==> config.mk <==
export PLATFORM = ihp-sg13g2
export DESIGN_NAME = right_shift_pipe
export DESIGN_NICKNAME = d
export VERILOG_FILES = /design/src/rtl/rshift_pkg.sv /design/src/rtl/rshift_stage.sv /design/src/rtl/right_shift_pipe.sv
export SDC_FILE = /design/constraint.sdc
export NUM_CORES = 1
export LEC_CHECK = 0
export ABC_AREA = 0
export BUFFER_PORTS_ARGS = -buffer_cell sg13g2_buf_1
export CAP_MARGIN = 40
export CELL_PAD_IN_SITES_DETAIL_PLACEMENT = 0
export CELL_PAD_IN_SITES_GLOBAL_PLACEMENT = 1
export CORE_MARGIN = 20
export CORE_UTILIZATION = 45
export DETAILED_ROUTE_END_ITERATION = 16
export PLACE_DENSITY_LB_ADDON = 0.1
export SLEW_MARGIN = 20
export SYNTH_ARGS = -nofsm -noshare
export SYNTH_HDL_FRONTEND = slang
export SYNTH_SLANG_ARGS = --single-unit
==> constraint.sdc <==
create_clock -name clk -period 1.04 [get_ports clk]
set_input_delay 0.052 -clock clk [delete_from_list [all_inputs] [get_ports clk]]
set_output_delay 0.052 -clock clk [all_outputs]
set_load 0.03 [all_outputs]
==> src/rtl/rshift_pkg.sv <==
// Shared widths, per-stage shift amounts and the payload carried between
// the three registered stages of the right barrel shifter.
package rshift_pkg;

  localparam int WIDTH = 8;
  localparam int SEL_W = 3;

  localparam int SH_S1 = 4;
  localparam int SH_S2 = 2;
  localparam int SH_S3 = 1;

  typedef struct packed {
    logic [WIDTH-1:0] data;
    logic [SEL_W-1:0] sel_rem;
    logic             fill;
  } payload_t;

  // Right shift by sh with the vacated MSBs taking the fill bit.
  function automatic logic [WIDTH-1:0] shr_fill(input logic [WIDTH-1:0] d,
                                                input logic             fill,
                                                input int unsigned      sh);
    return (d >> sh) | ({WIDTH{fill}} & ~({WIDTH{1'b1}} >> sh));
  endfunction

endpackage

==> src/rtl/rshift_stage.sv <==
// One valid/ready register stage: conditionally shifts the payload right by
// SHAMT using the latched fill bit, and can load whenever it is empty.
module rshift_stage
  import rshift_pkg::*;
#(
  parameter int SHAMT = 1
) (
  input  logic     clk,
  input  logic     rst_n,
  input  logic     valid_i,
  input  payload_t payload_i,
  output logic     ready_o,
  input  logic     ready_i,
  output logic     valid_o,
  output payload_t payload_o
);

  // SHAMT is a power of two; its log2 names the select bit this stage obeys.
  localparam int SEL_BIT = $clog2(SHAMT);

  logic     valid_q, valid_d;
  payload_t payload_q, payload_d;

  assign ready_o = !valid_q | ready_i;

  always_comb begin
    valid_d   = valid_q;
    payload_d = payload_q;
    if (ready_o) begin
      valid_d = valid_i;
      if (valid_i) begin
        payload_d = payload_i;
        if (payload_i.sel_rem[SEL_BIT]) begin
          payload_d.data = shr_fill(payload_i.data, payload_i.fill, SHAMT);
        end
      end
    end
  end

  always_ff @(posedge clk) begin
    if (!rst_n) begin
      valid_q   <= 1'b0;
      payload_q <= '0;
    end else begin
      valid_q   <= valid_d;
      payload_q <= payload_d;
    end
  end

  assign valid_o   = valid_q;
  assign payload_o = payload_q;

endmodule

==> src/rtl/right_shift_pipe.sv <==
// Pipelined 8-bit right barrel shifter: shift by 4, 2, 1 in three registered
// stages with logical/arithmetic fill and valid/ready on both sides.
module right_shift_pipe
  import rshift_pkg::*;
#(
  parameter bit ARITH_EN = 1'b1
) (
  input  logic             clk,
  input  logic             rst_n,
  input  logic [WIDTH-1:0] a,
  input  logic             s2,
  input  logic             s1,
  input  logic             s0,
  input  logic             arith,
  input  logic             in_valid,
  output logic             in_ready,
  output logic [WIDTH-1:0] o,
  output logic             out_valid,
  input  logic             out_ready
);

  logic     fill;
  payload_t pl0, pl1, pl2, pl3;
  logic     v1, v2, v3;
  logic     rdy1, rdy2, rdy3;
  logic     unused_tail;

  // Fill is decided once from the original sign bit and travels with the word.
  assign fill = arith & ARITH_EN & a[WIDTH-1];
  assign pl0  = {a, s2, s1, s0, fill};

  rshift_stage #(.SHAMT(SH_S1)) u_s1 (
    .clk(clk), .rst_n(rst_n),
    .valid_i(in_valid), .payload_i(pl0), .ready_o(rdy1),
    .ready_i(rdy2), .valid_o(v1), .payload_o(pl1)
  );

  rshift_stage #(.SHAMT(SH_S2)) u_s2 (
    .clk(clk), .rst_n(rst_n),
    .valid_i(v1), .payload_i(pl1), .ready_o(rdy2),
    .ready_i(rdy3), .valid_o(v2), .payload_o(pl2)
  );

  rshift_stage #(.SHAMT(SH_S3)) u_s3 (
    .clk(clk), .rst_n(rst_n),
    .valid_i(v2), .payload_i(pl2), .ready_o(rdy3),
    .ready_i(out_ready), .valid_o(v3), .payload_o(pl3)
  );

  assign in_ready  = rdy1 & rst_n;
  assign o         = pl3.data;
  assign out_valid = v3;

  assign unused_tail = ^{pl3.sel_rem, pl3.fill};

endmodule

==> results.py, run 1 <==
metrics = {
    "logic_synthesis": {
        "yosys.area.top_type": "dfrbpq_1",
        "syn_area_um2": 3233,
        "synth.top_cell.area_share_pct": 48.48,
        "postSynthAreaPerCell_um2": 17.02,
        "ys_seq_area_share_pct": 48.48,
        "netlist_instances": 190,
        "yosysWarnings": 1,
        "synth_flop_cell": "dfrbpq_1",
        "ys_seq_elements": 32,
        "synthTopCellsByArea": "dfrbpq_1 48%, mux2_1 10%, nand2_1 4.9%",
        "synth_commonest_cells": "32 x dfrbpq_1, 22 x nand2_1, 18 x mux2_1, 16 x nand2b_1, 15 x a21oi_1",
        "ys_types": 22,
        "yosysMostFrequentCell": "dfrbpq_1",
    },
    "flow_run": {
        "drv_cap": 0,
    },
    "sta": {
        "drv_slew": 0,
        "setup_ws_ps": 87.02,
        "max_freq_mhz": 1049,
        "slew_headroom_pct": 93.05,
        "fin_skew_ps": 3.711,
        "rsz0062_at_grt": "false",
        "worst_pin_slew_ps": 174.3,
        "setup_viol": 0,
        "drv_fanout": 0,
        "finalCritPeriodShare_pct": 91.63,
        "fin_setup_tns_ps": 0,
        "fin_crit_ps": 953.0,
        "hold_violations": 0,
    },
    "floorplanning": {
        "coreArea_um2": 6706,
        "dieArea_um2": 15570,
        "initial_core_util_pct": 48.21,
        "boundaryPins": 26,
        "row_count": 21,
        "fp.dieH_um": 124.8,
        "die_w_um": 124.8,
        "tap_cells": 0,
    },
    "cts": {
        "cts_tree": "built",
        "hold_buffers": 0,
        "cts_setup_buffers": 0,
        "numCtsBuffers": 9,
        "htreeDepth": 3,
        "root_buffer": "buf_4",
        "worst_setup_hold_path_clk_slew_ps": 40,
        "cts_max_path_buffers": 2,
        "ctsResizeCount": 0,
        "clk-insertion-delay-late_ps": 220,
        "cts.sinks": 32,
    },
    "detailed_routing": {
        "drt-initial-drc-count": 50,
        "first_pass_iters": 4,
        "vias": 1431,
        "drc": 0,
        "detail_route.vias_per_cell": 5.525,
        "drtAntennaViolNets": 0,
        "wire_per_inst_um": 19.72,
        "totalWireLength_mm": 5.108,
    },
    "final_layout": {
        "num-fill-cells": 391,
        "areaGrowthSynthToFinish_pct": 16.78,
        "drive_above_1_share_pct": 5.792,
        "antenna_cells": 0,
        "layout.nets": 277,
        "utilization_pct": 56.30,
    },
    "worst_setup_path": {
        "rrSetupSlack_ps": 100,
        "start_kind": "register",
        "critPathKind": "reg2out",
        "crit_slowest_cell": "dfrbpq_1",
        "crit_buf_inv": 2,
        "max_stage_delay_ps": 210,
        "crit_cells": 4,
        "critPathCaptureType": "primary output",
        "worstReg2RegStart": "u_s3.valid_o",
        "path_cells": "nor2b_2 -> buf_2 -> a21oi_1 -> buf_1",
        "crit_family": "buffers and inverters",
        "arrival_ps": 900,
        "worst_r2r_path_depth": 4,
        "path_max_fanout": 8,
        "cp.required_ps": 990,
        "cp-startpoint": "u_s3.valid_o",
    },
    "global_route": {
        "grt_max_degree": 9,
        "grt_pass1_vias": 1500,
        "antenna_found_initial": 0,
        "grt.total_usage_pct": 4.840,
        "overflow": 0,
        "grt_first_pass_wirelength_mm": 8.532,
    },
    "place": {
        "dp_hpwl_mm": 4.069,
        "io_buffers": 25,
        "gp_congestion": 0.5021,
        "dpl_worst_slack_ps": 107.2,
    },
    "power": {
        "power.leakage_nw": 193.7,
        "power_density_nw_per_um2": 674.2,
        "total_power_mw": 2.546,
        "ir_worst_vdd_uv": 2818,
    },
    "worst_hold_path": {
        "hp-class": "in2reg",
        "min_path_cells": 3,
        "hp-start": "in_valid",
    },
    "status": {
        "outcome": "complete, no violations",
    },
}
## placed cells by master, fill, tap and decap left out, types with 2 or more instances in the layout
cell type,n
buf_1,41
dfrbpq_1,32
tiehi,32
nand2_1,22
mux2_1,18
nand2b_1,16
a21oi_1,15
and2_1,14
nand4_1,11
o21ai_1,10
buf_4,9
and4_1,8
nor3_1,8
nand3b_1,7
buf_2,4
inv_1,3
a221oi_1,3
and3_1,2
## worst register-to-register path, stage by stage, from the launching register on
cell and delay (ps):
dfrbpq_1 210, nand2b_2 110, o21ai_1 120, buf_2 170, mux2_1 200
## registers in the layout (all words and copies together) (netlist names)
register,flops
u_s3.payload_o,8
u_s3.valid_o,1
u_s2.payload_o,10
u_s1.payload_o,11
u_s2.valid_o,1
u_s1.valid_o,1
## through the flow
stage,hold WS (ps),instance area (um^2),std cells
floorplan,146.5,3458,221
CTS,57.83,3774,259
global placement,277.3,3643,250
finish,66.61,3776,259
global route,65.73,3776,259
detailed placement,281.4,3643,250
## layer usage
| layer | up-vias | routed length (um) | GRT usage [%] |
|---|---|---|---|
| Metal3 | 15 | 2252 | 7.990 |
| Metal4 | 0 | 61 | 0 |
| Metal2 | 614 | 2795 | 11.83 |
| Metal5 | - | 0 | 0 |
| Metal1 | 802 | - | - |
## power breakdown
part / switching (mW) / internal [mW]
registers: 0.0226 / 1.73
clock network: 0.266 / 0.315
logic: 0.116 / 0.0965
total: 0.405 / 2.14
## final cells by class
| class | instances | area, um^2 | area share, % |
|---|---|---|---|
| tie | 32 | 232.2 | 6.151 |
| timing repair buffer | 45 | 333.9 | 8.842 |
| sequential | 32 | 1568 | 41.52 |
| clock buffer | 9 | 130.6 | 3.460 |
| multi-input combinational | 138 | 1495 | 39.60 |
| inverter | 3 | 16.33 | 0.4325 |
## worst paths after layout
check | end
hold / removal | u_s1.valid_o
setup reg to reg | u_s1.payload_o[2]
hold reg to reg | u_s3.payload_o[11]
setup / recovery | in_ready
## cell families after synthesis
family	synth area share (%)
and+or+nand+nor	27.78
muxes	10.10
DFF	48.48
AOI/OAI and AO/OA	8.361
buffers and inverters	5.051
other	0.2245
No activity file was read; power rests on OpenSTA's default activity.
==> inputs of run 2 (changes only) <==
--- a/config.mk
+++ b/config.mk
@@ -11,7 +11,7 @@
 export CELL_PAD_IN_SITES_DETAIL_PLACEMENT = 0
 export CELL_PAD_IN_SITES_GLOBAL_PLACEMENT = 1
 export CORE_MARGIN = 20
-export CORE_UTILIZATION = 45
+export CORE_UTILIZATION = 46
 export DETAILED_ROUTE_END_ITERATION = 16
 export PLACE_DENSITY_LB_ADDON = 0.1
 export SLEW_MARGIN = 20
==> run 2 against run 1 <==
  * Setup slack better by 22 ps
  * Total power hardly changed
  * Register-to-register slack better by 20 ps
  * Maximum frequency is 2.4% higher
  * Hold slack better by 7.0 ps
  * Design area is 0.53% higher
  * Cell count is 1.2% higher
  * Critical path depth is 1 lower
  * Sequential power hardly changed
  * Clock skew is 0.97 ps lower
  * Die area is 1.5% lower
  * Via count is 1.3% higher
  * Critical path type unchanged
==> results.py, run 2 (synthesis results as in run 1) <==
metrics = {
    "status": {
        "outcome": "complete, no violations",
    },
    "cts": {
        "cts_tree": "built",
        "numCtsBuffers": 9,
        "cts_max_path_buffers": 2,
        "worst_setup_hold_path_clk_slew_ps": 40,
        "clk-insertion-delay-late_ps": 220,
        "cts.sinks": 32,
        "root_buffer": "buf_4",
        "ctsResizeCount": 0,
        "htreeDepth": 3,
    },
    "sta": {
        "worst_pin_slew_ps": 191.8,
        "max_freq_mhz": 1074,
        "drv_fanout": 0,
        "fin_setup_tns_ps": 0,
        "fin_skew_ps": 2.743,
        "slew_headroom_pct": 92.35,
        "hold_violations": 0,
        "fin_crit_ps": 930.9,
        "setup_viol": 0,
        "finalCritPeriodShare_pct": 89.51,
        "drv_slew": 0,
        "rsz0062_at_grt": "false",
    },
    "place": {
        "io_buffers": 25,
        "gp_congestion": 0.5076,
        "dp_hpwl_mm": 4.214,
    },
    "final_layout": {
        "areaGrowthSynthToFinish_pct": 17.40,
        "layout.nets": 280,
        "antenna_cells": 0,
        "largest_reg_flops": 11,
        "drive_above_1_share_pct": 5.344,
        "mostFrequentLayoutCell": "buf_1",
        "final_cell_mix": "45 x buf_1, 32 x dfrbpq_1, 32 x tiehi, 22 x nand2_1, 18 x mux2_1",
    },
    "flow_run": {
        "drv_cap": 0,
    },
    "detailed_routing": {
        "wl_metal4_um": 100,
        "detail_route.vias_per_cell": 5.534,
        "wire_per_inst_um": 19.71,
        "drtAntennaViolNets": 0,
        "wl_metal3_mm": 2.274,
        "first_pass_iters": 4,
        "drt-initial-drc-count": 87,
        "vias": 1450,
        "totalWireLength_mm": 5.163,
        "drc": 0,
        "wl_metal2_mm": 2.787,
    },
    "floorplanning": {
        "coreArea_um2": 6630,
        "tap_cells": 0,
        "boundaryPins": 26,
        "dieArea_um2": 15340,
        "die_w_um": 123.8,
        "fp.dieH_um": 123.8,
        "row_count": 21,
        "initial_core_util_pct": 48.77,
    },
    "power": {
        "total_power_mw": 2.546,
        "ir_worst_vdd_uv": 6043,
        "power.leakage_nw": 182.9,
        "power_density_nw_per_um2": 670.8,
    },
    "worst_setup_path": {
        "cp.required_ps": 990,
        "start_kind": "register",
        "critPathKind": "reg2out",
        "critPathCaptureType": "primary output",
        "path_max_fanout": 8,
        "arrival_ps": 880,
    },
    "global_route": {
        "grt.total_usage_pct": 5.119,
        "overflow": 0,
        "grt_first_pass_wirelength_mm": 8.892,
        "antenna_found_initial": 0,
        "grt_pass1_vias": 1507,
        "grt_max_degree": 9,
    },
    "worst_hold_path": {
        "hp-class": "in2reg",
    },
}
-- run 2: critical path, cell delays in order (launching register included) --
cell and delay [ps]:
dfrbpq_1 220, and2_1 200, a21oi_1 100, buf_1 150
-- run 2: area by class of cell --
class | count | area (um^2)
inverter | 3 | 16.33
timing repair buffer | 48 | 353.8
sequential | 32 | 1568
multi-input combinational | 138 | 1495
clock buffer | 9 | 130.6
tie | 32 | 232.2
fill | 410 | 2834
-- run 2: what timing repair did --
action	in CTS	in global routing
setup buffers	1	0
endpoints found under the setup margin	1	0
endpoints found under the hold margin	0	0
hold buffers	0	0
-- run 2: metrics by stage --
step                setup slack (ps)  std cells  hold slack, ps  util [%]  cell area (um^2)
global route                   1.023        262           77.13     57.25              3796
finish                         109.1        262           73.56     57.25              3796
CTS                            97.38        262           72.45     57.25              3796
floorplan                      122.6        221           146.5         -              3458
global placement               124.5        252           278.4     55.17              3658
detailed placement             120.2        252           283.3     55.17              3658
-- run 2: path summary, 6_finish.rpt --
kind                       end  slack (ps)         startpoint  cells past startpoint
min               u_s1.valid_o          70           in_valid                      3
min reg2reg  u_s3.payload_o[7]         290  u_s3.payload_o[7]                      2
max reg2reg  u_s1.payload_o[5]         120       u_s3.valid_o                      4
max                   in_ready         110       u_s1.valid_o                      3
-- run 2: power breakdown --
| group | internal (mW) | total, mW | switching (mW) |
|---|---|---|---|
| Clock | 0.315 | 0.579 | 0.264 |
| Combinational | 0.0976 | 0.217 | 0.119 |
| Sequential | 1.73 | 1.75 | 0.0214 |
-- run 2: per-layer routing --
layer	GRT usage, %	up-vias	share of wire (%)
Metal5	0	-	0
Metal4	0	0	1.9
Metal3	7.882	25	44
Metal2	13.28	615	54
Metal1	-	810	-
